--- src/rtl/hdr_parser_pkg.sv ---
// Shared types for the header stream parser: FSM states, ctrl encodings, per-word tag bundle.
// No logic here beyond a saturating increment helper.
package hdr_parser_pkg;

  typedef enum logic [1:0] {
    IDLE,
    MODHDR,
    HDR,
    PAYLOAD
  } state_t;

  localparam logic [7:0] CTRL_MODHDR = 8'hFF;
  localparam logic [7:0] CTRL_DATA   = 8'h00;

  // Classification carried alongside ctrl/data in each buffer entry
  typedef struct packed {
    logic [15:0] count;
    logic        payload;
    logic        sop;
    logic        eop;
  } meta_t;

  function automatic logic [15:0] sat_inc(input logic [15:0] v);
    return (v == 16'hFFFF) ? v : v + 16'd1;
  endfunction

endpackage

--- src/rtl/hdr_parser_skid_fifo.sv ---
// DEPTH-entry buffer with occupancy count; head entry is visible combinationally.
// Latency: an entry pushed at edge N can be popped at edge N+1.
// Backpressure: a push when full is ignored unless a pop happens in the same cycle.
module hdr_parser_skid_fifo #(
  parameter int WIDTH = 8,
  parameter int DEPTH = 2
) (
  input  logic                         clk,
  input  logic                         rst_n,
  input  logic                         push,
  input  logic [WIDTH-1:0]             push_dat,
  input  logic                         pop,
  output logic [WIDTH-1:0]             head_dat,
  output logic [$clog2(DEPTH+1)-1:0]   count
);
  localparam int PW = (DEPTH > 1) ? $clog2(DEPTH) : 1;
  localparam int CW = $clog2(DEPTH + 1);
  localparam logic [PW-1:0] LAST = PW'(DEPTH - 1);

  logic [WIDTH-1:0] mem [DEPTH];
  logic [PW-1:0]    wr_ptr, rd_ptr;
  logic             do_push, do_pop;

  assign do_pop  = pop && (count != '0);
  assign do_push = push && ((count != CW'(DEPTH)) || do_pop);
  assign head_dat = mem[rd_ptr];

  always_ff @(posedge clk or negedge rst_n) begin
    if (!rst_n) begin
      wr_ptr <= '0;
      rd_ptr <= '0;
      count  <= '0;
    end else begin
      if (do_push) wr_ptr <= (wr_ptr == LAST) ? '0 : wr_ptr + PW'(1);
      if (do_pop)  rd_ptr <= (rd_ptr == LAST) ? '0 : rd_ptr + PW'(1);
      case ({do_push, do_pop})
        2'b10:   count <= count + CW'(1);
        2'b01:   count <= count - CW'(1);
        default: ;
      endcase
    end
  end

  // Storage needs no reset: occupancy alone decides what is valid
  always_ff @(posedge clk) begin
    if (do_push) mem[wr_ptr] <= push_dat;
  end

endmodule

--- src/rtl/header_stream_parser.sv ---
// Tags a ctrl/data word stream with sop/eop/payload/count; HDR_PARSER_STATS_EN adds stat_pkts/stat_drops.
// Latency: a word accepted at edge N is presented with out_wr=1 after edge N+1.
// Backpressure: in_rdy falls when the DEPTH-entry buffer is full; writes while not ready are dropped.
module header_stream_parser
  import hdr_parser_pkg::*;
#(
  parameter int DWIDTH     = 64,
  parameter int CTRL_WIDTH = DWIDTH / 8,
  parameter int HDR_WORDS  = 5,
  parameter int DEPTH      = 2
) (
  input  logic                  i_clock,
  input  logic                  i_reset_n,
  input  logic [DWIDTH-1:0]     in_data,
  input  logic [CTRL_WIDTH-1:0] in_ctrl,
  input  logic                  in_wr,
  output logic                  in_rdy,
  output logic [DWIDTH-1:0]     out_data,
  output logic [CTRL_WIDTH-1:0] out_ctrl,
  output logic                  out_wr,
  input  logic                  out_rdy,
  input  logic [7:0]            cfg_hdr_words,
  output logic [15:0]           data_count,
  output logic                  o_inside_payload,
  output logic                  o_sop,
  output logic                  o_eop
`ifdef HDR_PARSER_STATS_EN
  ,
  output logic [31:0]           stat_pkts,
  output logic [31:0]           stat_drops
`endif
);
  localparam int CNTW = $clog2(DEPTH + 1);
  localparam int EW   = CTRL_WIDTH + DWIDTH + $bits(meta_t);
  localparam logic [7:0]            HDR_DEF = 8'(HDR_WORDS);
  localparam logic [CTRL_WIDTH-1:0] C_MOD   = CTRL_WIDTH'(CTRL_MODHDR);
  localparam logic [CTRL_WIDTH-1:0] C_DATA  = CTRL_WIDTH'(CTRL_DATA);

  state_t                state, state_nxt;
  logic [7:0]            hdr_cnt, hdr_nxt, eff_hdr, eff_nxt, cfg_eff, eff_use, idx;
  logic [15:0]           pay_cnt, pay_nxt;
  logic                  is_mod, is_data, is_eop, push, pop;
  meta_t                 meta, head_meta;
  logic [CNTW-1:0]       occ;
  logic [EW-1:0]         head_dat;
  logic [DWIDTH-1:0]     head_data;
  logic [CTRL_WIDTH-1:0] head_ctrl;

  assign in_rdy  = occ < CNTW'(DEPTH);
  assign push    = in_wr && in_rdy;
  assign pop     = out_rdy && (occ != '0);
  assign is_mod  = (in_ctrl == C_MOD);
  assign is_data = (in_ctrl == C_DATA);
  assign is_eop  = !is_mod && !is_data;
  assign cfg_eff = (cfg_hdr_words == 8'd0) ? HDR_DEF : cfg_hdr_words;

  always_ff @(posedge i_clock or negedge i_reset_n) begin
    if (!i_reset_n) begin
      state   <= IDLE;
      hdr_cnt <= '0;
      pay_cnt <= '0;
      eff_hdr <= '0;
    end else begin
      state   <= state_nxt;
      hdr_cnt <= hdr_nxt;
      pay_cnt <= pay_nxt;
      eff_hdr <= eff_nxt;
    end
  end

  always_comb begin
    state_nxt = state;
    hdr_nxt   = hdr_cnt;
    pay_nxt   = pay_cnt;
    eff_nxt   = eff_hdr;
    meta      = '0;
    idx       = (state == HDR) ? hdr_cnt : 8'd0;
    // The sop word has not latched its header count yet, so it uses cfg directly
    eff_use   = (state == IDLE) ? cfg_eff : eff_hdr;
    if (push) begin
      if (state == IDLE) begin
        meta.sop = !is_eop;
        eff_nxt  = cfg_eff;
      end
      if (is_eop) begin
        meta.eop  = 1'b1;
        state_nxt = IDLE;
        if (state == PAYLOAD) begin
          meta.payload = 1'b1;
          meta.count   = sat_inc(pay_cnt);
        end
      end else if (state == PAYLOAD) begin
        meta.payload = 1'b1;
        meta.count   = sat_inc(pay_cnt);
        pay_nxt      = meta.count;
      end else if (is_mod) begin
        if (state == IDLE) state_nxt = MODHDR;
      end else if (idx == eff_use) begin
        state_nxt    = PAYLOAD;
        meta.payload = 1'b1;
        pay_nxt      = '0;
      end else begin
        state_nxt = HDR;
        hdr_nxt   = idx + 8'd1;
      end
    end
  end

  hdr_parser_skid_fifo #(
    .WIDTH (EW),
    .DEPTH (DEPTH)
  ) u_buf (
    .clk      (i_clock),
    .rst_n    (i_reset_n),
    .push     (push),
    .push_dat ({in_ctrl, in_data, meta}),
    .pop      (pop),
    .head_dat (head_dat),
    .count    (occ)
  );

  assign {head_ctrl, head_data, head_meta} = head_dat;

  always_ff @(posedge i_clock or negedge i_reset_n) begin
    if (!i_reset_n) begin
      out_wr           <= 1'b0;
      out_data         <= '0;
      out_ctrl         <= '0;
      data_count       <= '0;
      o_inside_payload <= 1'b0;
      o_sop            <= 1'b0;
      o_eop            <= 1'b0;
    end else begin
      out_wr <= pop;
      if (pop) begin
        out_data         <= head_data;
        out_ctrl         <= head_ctrl;
        data_count       <= head_meta.count;
        o_inside_payload <= head_meta.payload;
        o_sop            <= head_meta.sop;
        o_eop            <= head_meta.eop;
      end
    end
  end

`ifdef HDR_PARSER_STATS_EN
  always_ff @(posedge i_clock or negedge i_reset_n) begin
    if (!i_reset_n) begin
      stat_pkts  <= '0;
      stat_drops <= '0;
    end else begin
      if (push && meta.eop)  stat_pkts  <= stat_pkts + 32'd1;
      if (in_wr && !in_rdy)  stat_drops <= stat_drops + 32'd1;
    end
  end
`endif

endmodule
--- config.mk ---
export PLATFORM = asap7
export DESIGN_NAME = header_stream_parser
export DESIGN_NICKNAME = d
export VERILOG_FILES = /design/src/rtl/hdr_parser_pkg.sv /design/src/rtl/hdr_parser_skid_fifo.sv /design/src/rtl/header_stream_parser.sv
export SDC_FILE = /design/constraint.sdc
export NUM_CORES = 1
export LEC_CHECK = 0
export BUFFER_PORTS_ARGS = -buffer_cell BUFx2_ASAP7_75t_R
export CORE_MARGIN = 0.75
export CORE_UTILIZATION = 29
export CORNER = TC
export DETAILED_ROUTE_END_ITERATION = 16
export GPL_TIMING_DRIVEN = 0
export SLEW_MARGIN = 20
export SYNTH_ARGS = -nofsm -noshare
export SYNTH_HDL_FRONTEND = slang
export SYNTH_SLANG_ARGS = --single-unit
--- constraint.sdc ---
# times in ps, capacitances in fF
create_clock -name i_clock -period 434 [get_ports i_clock]
set_input_delay 65.1 -clock i_clock [delete_from_list [all_inputs] [get_ports i_clock]]
set_output_delay 65.1 -clock i_clock [all_outputs]
set_load 5 [all_outputs]
# Yosys cells after proc, flatten, opt, wreduce, memory -nomap -nowiden
# Memories as Yosys holds them, arrays and structs flattened. A register that Yosys moved wholly into a read port is not among the register bits.
# Cells that the tools add are included.
# word_totals
ff_bits	39
ramBits	182
output_inout_bits	93
wordCells	76
mem_count	1
# classes
addsub	6
magnitude_cmp	1
eq_ne	11
mux	26
n_bitwise	4
reduce_logical	19
# memory_table
name	words	word_bits	rd	rd_clocked_by_memory_dff	write_ports	line	text
u_buf.mem	2	91	1	1	1	hdr_parser_skid_fifo.sv:20	logic [WIDTH-1:0] mem [DEPTH];
# ops
op	count
$mux 16	5
$mux 17	2
$mux 8	3
$mux 19	1
$add 16x1->16 const B	1
$eq 16x16->1 const B	1
$logic_not 8->1	2
$mux 1	10
$add 8x1->8 const B	1
$eq 8x8->1	1
$eq 8x8->1 const B	1
$mux 2	4
$eq 2x2->1 const B	3
$reduce_bool 2->1	3
$logic_and 1x1->1	5
$reduce_and 5->1	1
$logic_not 1->1	4
$ne 2x2->1 const B	2
$not 1->1	4
$pmux 2 s2	1
$reduce_and 4->1	1
$ne 3x1->1 const B	1
$reduce_and 3->1	1
$add 1x1->1 const B	2
other kinds (7)	7

# Longest topological paths before layout
# Gate-level depths: netlist (run 1).
# depth
depth_word	9
ltp_mapped	9
mapped_depth_nobuf	7

# Modules after synthesis
# Synthesis (run 1) repeated with hierarchy kept, for this count alone.
# unflattened
cells_unflattened	1608
hier_area_um2	215.040
# modules_own_cells
mod	n_inst	cells_each	area_per_inst_um2
hdr_parser_skid_fifo	1	918	119.935
header_stream_parser	1	690	95.105

# Worst setup path before layout (run 1)
# Ideal clock, no wire load.
# synth_timing
path_kind	reg-to-reg
from	reg pay_cnt[1]
to	reg pay_cnt[11]
arrival_ps	311.7
required_ps	415.1
path_slack_ps	103.4
stages_incl_launch_ff	8
path_buffers	0
period_less_slack_ps	330.6
cell_sequence	DFFASRHQNx1 > OR5x1 > OR3x1 > AO21x2 > OR2x6 > OAI21x1 > OA211x2 > AO22x2
# synth_via
elab_chain_len	3
elab_cells_between_ends	4
cone_classes	add/sub: 1; eq/ne: 1; mux: 2
# synth_lines
item	line	text
start, declared	header_stream_parser.sv:41	logic [15:0] pay_cnt, pay_nxt;
start signal, assigned	header_stream_parser.sv:66	pay_cnt <= pay_nxt;
$add 16x1->16 or $eq 16x16->1 (tied branches)	hdr_parser_pkg.sv:24	return (v == 16'hFFFF) ? v : v + 16'd1;
$mux 16 *	hdr_parser_pkg.sv:24	
$mux 16 *	header_stream_parser.sv:92	end else if (state == PAYLOAD) begin
# Mark *: on every way between the ends. The rest lies on a longest branch, timed or not.
# A chain may end at the register's enable or synchronous reset.

# Final worst setup path (run 1)
# Ends and elaborated chain as after synthesis.

==> impl_results.md, run 1 <==
* Ports at 177
* Fillers at about 3,200
* Ys Warns at 1
* FF-to-FF Start: pay_cnt[1]
* Final setup TNS at 0 ps
* Seq. cell area at 102 um^2
* R2R Setup Slk at about 76 ps
* Dpl hpwl at around 3.4 mm
* Core box area at 677 um^2
* Layout overhead on the synthesized area at 20.3%
* Clk slew on worst S/H paths at 17 ps
* Worst Skew at approximately 9.7 ps
* Worst Reg-to-Reg Cells at 7
* Clock buffer count from CTS at 19
* DP Area at roughly 230 um^2
* Worst-Skew Late Latency at around 90 ps
* Yosys top cell by area: DFFHQNx1
* Final Hold Fails at 0
* Pins Over Slew Limit at 0
* Fin Hold WS at 6.73 ps
* Leakage at 187 nW
* Highest metal used: M5
* Die area at 767 um^2
* Status: completed
* Number of global-route vias before repair at roughly 14,000
* Hold depth at 2
* DR iter-0 viols at 253
* DR WL M3 at between 2 and 2.5 mm
* First-pass DRT Iterations at 4
* Routed Antenna Nets at 0
* DIE WIDTH at 27.7 um
* Final setup fails at 0
* Clk sink count at 312
* Post-layout util at 0.353
* Post-CTS setup buffers at 0
* Fraction of layout cells with a size suffix above 1 at 0.335
* Commonest non-fill, non-tap cell in the layout: BUFx2
* Max IR drop VDD at 0.00513 V
* Area of the multi-input gates at 80.4 um^2
* CTS tree: done
* Number of remaining DRC errors at 0
* Fin crit share at 0.825
* N_diodes at 0
* WL final at ~4.7 mm
* Critical Path AT at 424 ps
* Final GP Congestion at between 0.5 and 0.6
* Synth Instances at 1,469
* PD cells at 16,300 nW/um^2
* Main synth FF type: DFFHQNx1
* Port Buffers at 176
* Die height at 27.7 um
* WP buf/inv at 0
* Grt ovf at 0
* First-pass GRT wire length at 7.19 mm
* Unrepaired setup endpoints after global routing: no
* Hold endpoint: u_buf.mem[0][89]
* Inst Count DP at 2,018
* Post-synth cell types at 38
* Total GRT Usage at 0.0727
* Routed wire length per instance at 2.20 um
* Yosys top cell area share at 0.267
* Syn Area/Cell at 0.135 um^2
* Final worst slack at around 76 ps
* Crit path cell chain: OR5x1, OR3x1, AO21x2, OR2x6, OAI21x1, OA211x2, AO22x2
* M4 wire len at 321 um
* CTS Buffer Depth at 3
* Fin nets at 1,962
* Worst min-delay path class: input port to register
* Post-synth ARST share at 0.417
* Pin count of the biggest net entering global routing at 48
* Worst setup SP type: register
* Vias post-DR at around 14,000
* Fin area at between 200 and 250 um^2
* Number of max-cap violations at 0
* Critical path's slowest cell: DFFASRHQNx1
* RR Endpoint: pay_cnt[11]
* Most frequent cells in the layout: BUFx2 (348), AO21x1 (290), INVx1 (216)
* CTS root buf: BUFx8
* Row cnt at 96
* Starting Density at 0.294
* Top cells by area, synth: DFFHQNx1 (27%), DFFASRHQNx1 (25%), AO21x1 (13%)
* H-Tree Depth at 1
* Power Total at 3.89 mW
* Family with the most delay on the worst path: simple AND/OR/NAND/NOR gates
* Synthesized area at 199 um^2
* HP Start: in_ctrl[6]
* Pre-CTS worst setup slack at 74.3 ps
* Vias per cell at 6.58
* CP max stage delay at 83 ps
* Post-synthesis sequential area ratio at 0.514
* Worst-path fanout max at 7
* CP Capture Type: register
* Fmax at ~2800 MHz
* Max_slew headroom at 0.558
* #FFs+latches synth at 312
* Wl on M2 at 1.81 mm
* Post-route insts no fill at 2,131
* Critical path type: register to register
* Measured slew at the worst slew-check pin at roughly 140 ps
* Minimum clock period at roughly 360 ps
* Crit path required time at 500 ps
==> synth_stat cells (3+ instances only) <==
library cell    n
AO21x1        290
INVx1         216
DFFHQNx1      182
DFFASRHQNx1   130
NOR2x1        113
AND2x2        106
NAND2x1       104
OA211x2        94
BUFx2          89
AND3x1         21
OA21x2         17
OR3x1          17
AO21x2         11
OR2x2          10
AO22x1          8
AOI21x1         8
OAI21x1         8
AO221x1         6
OR4x1           6
AO32x1          5
OR5x1           4
XNOR2x2         4
AOI22x1         3
==> final cells by class <==
cell class / count / share of cell area
tie: 130 / 0.0238
clock inverter: 4 / 0.00359
sequential: 312 / 0.428
tap: 241 / 0.0294
buffer: 91 / 0.0281
multi-input combinational: 849 / 0.336
inverter: 216 / 0.0395
clock buffer: 29 / 0.0289
timing repair buffer: 259 / 0.0832
==> report_power, final <==
part / internal [mW] / switching [mW]
combinational: 0.733 / 0.951
sequential: 1.40 / 0.168
clock: 0.334 / 0.309
total: 2.46 / 1.43
==> worst register-to-register path, stage delays in order (launching register included) <==
cell and delay (ps):
DFFASRHQNx1 83, OR5x1 69, OR3x1 48, AO21x2 38, OR2x6 31, OAI21x1 12
OA211x2 33, AO22x2 23
==> cell families (layout without fill, tap and decap cells) <==
| logic type | count (synthesis) | count (layout) | share of synthesized area |
|---|---|---|---|
| AOI/OAI and AO/OA | 455 | 455 | 0.225 |
| xor gates and xnor gates | 6 | 6 | 0.00491 |
| buffers and inverters | 307 | 599 | 0.0813 |
| DFF | 312 | 312 | 0.514 |
| other | 1 | 130 | 0.000220 |
| and+or+nand+nor | 388 | 388 | 0.174 |
==> flip-flops by register name, summed over array words and instances (netlist names) <==
| register | cells |
|---|---|
| out_data | 64 |
| o_eop | 1 |
| state | 2 |
| data_count | 16 |
| u_buf.mem | 182 |
| u_buf.rd_ptr | 1 |
| u_buf.wr_ptr | 1 |
| u_buf.count | 2 |
| out_wr | 1 |
| pay_cnt | 16 |
| out_ctrl | 8 |
| o_inside_payload | 1 |
| hdr_cnt | 8 |
| eff_hdr | 8 |
| o_sop | 1 |
==> worst max path at each step <==
stage | slack [ps] | cells after the start | end | start
6_report | 76 | 7 | pay_cnt[11] | pay_cnt[1]
5_1_grt | 67 | 7 | pay_cnt[11] | pay_cnt[1]
2_1_floorplan | 103 | 7 | pay_cnt[11] | pay_cnt[1]
4_1_cts | 76 | 7 | pay_cnt[11] | pay_cnt[1]
3_3_place_gp | 76 | 8 | pay_cnt[8] | cfg_hdr_words[2]
3_5_place_dp | 74 | 8 | pay_cnt[8] | cfg_hdr_words[2]
==> metal layers <==
| layer | up-vias | GRT usage |
|---|---|---|
| M7 | - | 0 |
| M6 | 0 | 0 |
| M5 | 0 | 0.0181 |
| M4 | 157 | 0.0154 |
| M3 | 569 | 0.155 |
| M2 | 7835 | 0.164 |
| M1 | 5457 | - |
==> repair_timing <==
item,CTS,global route
hold buffers,78,2
gates resized for setup,0,0
endpoints found under the hold margin,86,2
Note: power is estimated with default switching activity, not from simulation.
==> run 2: changes to the inputs <==
Settings changed: ABC_AREA set to 1.
Clock period 434 ps to 310 ps, I/O delays scaled along.
==> impl_results.md, run 2 <==
* #FFs+latches synth at 312 (unchanged)
* CTS tree: done (unchanged)
* Synth Instances at 1,587 (was 1,469)
* First-pass GRT wire length at 7.66 mm (was 7.19 mm)
* Die area at 814 um^2 (was 767 um^2)
* Clk sink count at 312 (unchanged)
* RR Endpoint: pay_cnt[5] (was pay_cnt[11])
* H-Tree Depth at 1 (unchanged)
* Critical path type: register to register (unchanged)
* Fmax at 2940 MHz (was 2790 MHz)
* Power Total at 5.99 mW (was 3.89 mW)
* Number of remaining DRC errors at 0 (unchanged)
* Grt ovf at 0 (unchanged)
* Critical Path AT at 412 ps (was 424 ps)
* Pre-CTS worst setup slack at -66.7 ps (was 74.3 ps)
* Dpl hpwl at 3.61 mm (was 3.43 mm)
* DIE WIDTH at 28.5 um (was 27.7 um)
* CP Capture Type: register (unchanged)
* Commonest non-fill, non-tap cell in the layout: BUFx2 (unchanged)
* Synthesized area at 212 um^2 (was 199 um^2)
* CTS Buffer Depth at 3 (unchanged)
* Row cnt at 99 (was 96)
* Largest registers: u_buf.mem x182, out_data x64 (unchanged)
* Max_slew headroom at 0.297 (was 0.558)
* Starting Density at 0.294 (about the same)
* Count leader, synth: AO21x1 (unchanged)
* Post-synthesis sequential area ratio at 0.483 (was 0.514)
* Max IR drop VDD at 0.00944 V (was 0.00513 V)
* Worst setup SP type: register (unchanged)
* Vias post-DR at 15,074 (was 14,018)
* Minimum clock period at 341 ps (was 358 ps)
* Pins Over Slew Limit at 0 (unchanged)
* Final setup TNS at -651 ps (was 0 ps)
* DR iter-0 viols at 239 (was 253)
* Fin crit share at 1.10 (was 0.825)
* Measured slew at the worst slew-check pin at 225 ps (was 141 ps)
* Syn Area/Cell at 0.134 um^2 (was 0.135 um^2)
* Main synth FF type: DFFHQNx1 (unchanged)
* Layout overhead on the synthesized area at 24.8% (was 20.3%)
* Max reg flops at 182 (unchanged)
* R2R Setup Slk at -31 ps (was 76 ps)
* PD cells at 22,600 nW/um^2 (was 16,300 nW/um^2)
* Crit path required time at 381 ps (was 500 ps)
* Final worst slack at -30.6 ps (was 76.1 ps)
* Setup crit start: state[1] (was pay_cnt[1])
* Status: finished with violations (was completed)
* Synth top cells by count: AO21x1 (256), INVx1 (249), NOR2x1 (201) (was AO21x1 (290), INVx1 (216), DFFHQNx1 (182))
* Die height at 28.5 um (was 27.7 um)
* Fin nets at 2,175 (was 1,962)
* Clk slew on worst S/H paths at 18 ps (was 17 ps)
* Clock buffer count from CTS at 20 (was 19)
* Post-synth cell types at 36 (was 38)
* Yosys top cell by area: DFFHQNx1 (unchanged)
* Final setup fails at 26 (was 0)
* Top cells by area, synth: DFFHQNx1 (25%), DFFASRHQNx1 (23%), AO21x1 (11%) (was DFFHQNx1 (27%), DFFASRHQNx1 (25%), AO21x1 (13%))
* Fraction of layout cells with a size suffix above 1 at 0.321 (was 0.335)
* WL final at 4.98 mm (was 4.69 mm)
* Post-synth ARST share at 0.417 (unchanged)
* Top reg by flops: u_buf.mem (unchanged)
* Worst Skew at 10.9 ps (was 9.66 ps)
* Number of max-cap violations at 0 (unchanged)
* Port Buffers at 176 (unchanged)
* Worst-Skew Late Latency at 95 ps (was 90 ps)
* Leakage at 203 nW (was 187 nW)
* Ports at 177 (unchanged)
* First-pass DRT Iterations at 4 (unchanged)
* Final Hold Fails at 0 (unchanged)
* Final GP Congestion at 0.539 (was 0.550)
* Routed Antenna Nets at 0 (unchanged)
* Fin Hold WS at 4.88 ps (was 6.73 ps)
* Worst Reg-to-Reg Cells at 13 (was 7)
* Core box area at 722 um^2 (was 677 um^2)
* Pin count of the biggest net entering global routing at 49 (was 48)
* Number of global-route vias before repair at 14,120 (was 13,603)
* FF-to-FF Start: state[1] (was pay_cnt[1])
* Ys Warns at 1 (unchanged)
* Unrepaired setup endpoints after global routing: yes (was no)
* N_diodes at 0 (unchanged)
* Yosys top cell area share at 0.250 (was 0.267)
* Vias per cell at 6.41 (was 6.58)
* Worst min-delay path class: input port to async pin (was input port to register)
* Most frequent cells in the layout: BUFx2 (405), AO21x1 (256), INVx1 (248) (was BUFx2 (348), AO21x1 (290), INVx1 (216))
* Routed wire length per instance at 2.12 um (was 2.20 um)
* Failing checks: setup timing
* Total GRT Usage at 0.0729 (was 0.0727)
* Worst-path fanout max at 8 (was 7)
* CTS root buf: BUFx8 (unchanged)
-- run 2: through the flow --
step,instance area (um^2),cells,utilization
floorplan,218,1716,-
global placement,238,2140,0.330
detailed placement,239,2142,0.331
CTS,263,2341,0.364
global route,264,2353,0.366
finish,264,2353,0.366
-- run 2: where the power goes --
group / switching [mW] / internal [mW] / total [mW] / leakage, nW
clock network: 0.448 / 0.552 / 0.999 / 13.2
logic: 1.50 / 1.15 / 2.64 / 127
registers: 0.302 / 2.04 / 2.34 / 63.0
-- run 2: area by class of cell --
class                      count  area, um^2
buffer                        92        8.09
clock buffer                  30        7.98
clock inverter                 6        1.06
fill                        3441         457
inverter                     253        11.3
multi-input combinational    928        93.2
sequential                   312         102
tap                          248        7.23
tie                          130        5.69
timing repair buffer         354        27.5
-- run 2: kinds of logic (layout without fill, tap and decap cells) --
family | after synthesis | count (layout) | share of synthesized area
XOR/XNOR | 12 | 12 | 0.00908
buffers and inverters | 347 | 735 | 0.0894
flip-flops | 312 | 312 | 0.483
other | 1 | 130 | 0.000206
AND/OR/NAND/NOR | 467 | 468 | 0.208
adder cells (fa/ha/maj) | 1 | 1 | 0.000619
AO/OA/AOI/OAI | 447 | 447 | 0.210
-- run 2: how the worst max path moves through the flow --
stage,end,slack [ps],cells past startpoint
2_1_floorplan,pay_cnt[9],-31,11
3_3_place_gp,pay_cnt[8],-66,12
3_5_place_dp,pay_cnt[8],-67,12
4_1_cts,hdr_cnt[3],-26,13
5_1_grt,hdr_cnt[0],-40,13
6_report,pay_cnt[5],-31,13
-- run 2: what timing repair did --
action                                 in CTS  in global routing
hold buffers                              147                  6
resized for setup                          38                 10
setup endpoints to repair                 132                 34
gates cloned                                2                  1
endpoints found under the hold margin     187                 10
pin swaps                                  20                 28
setup buffers                              15                  6
-- run 2: worst max-delay path: stages, from the launching register on --
cell         delay (ps)
DFFASRHQNx1          61
BUFx12               33
NAND2x2              19
BUFx12f              25
NOR2x2               11
OAI21x1              13
NAND2x1              15
BUFx3                23
NAND2x2              12
AOI21x1              12
AOI21x1              29
BUFx6f               29
OAI21x1              14
NAND2x2              15
-- run 2: metal layers --
| layer | wire length (um) | share of wire | global-route usage |
|---|---|---|---|
| M4 | 392 | 0.079 | 0.0159 |
| M6 | 0 | 0 | 0 |
| M7 | 0 | 0 | 0 |
| M5 | 123 | 0.025 | 0.0123 |
| M2 | 2080 | 0.42 | 0.178 |
| M3 | 2390 | 0.48 | 0.148 |
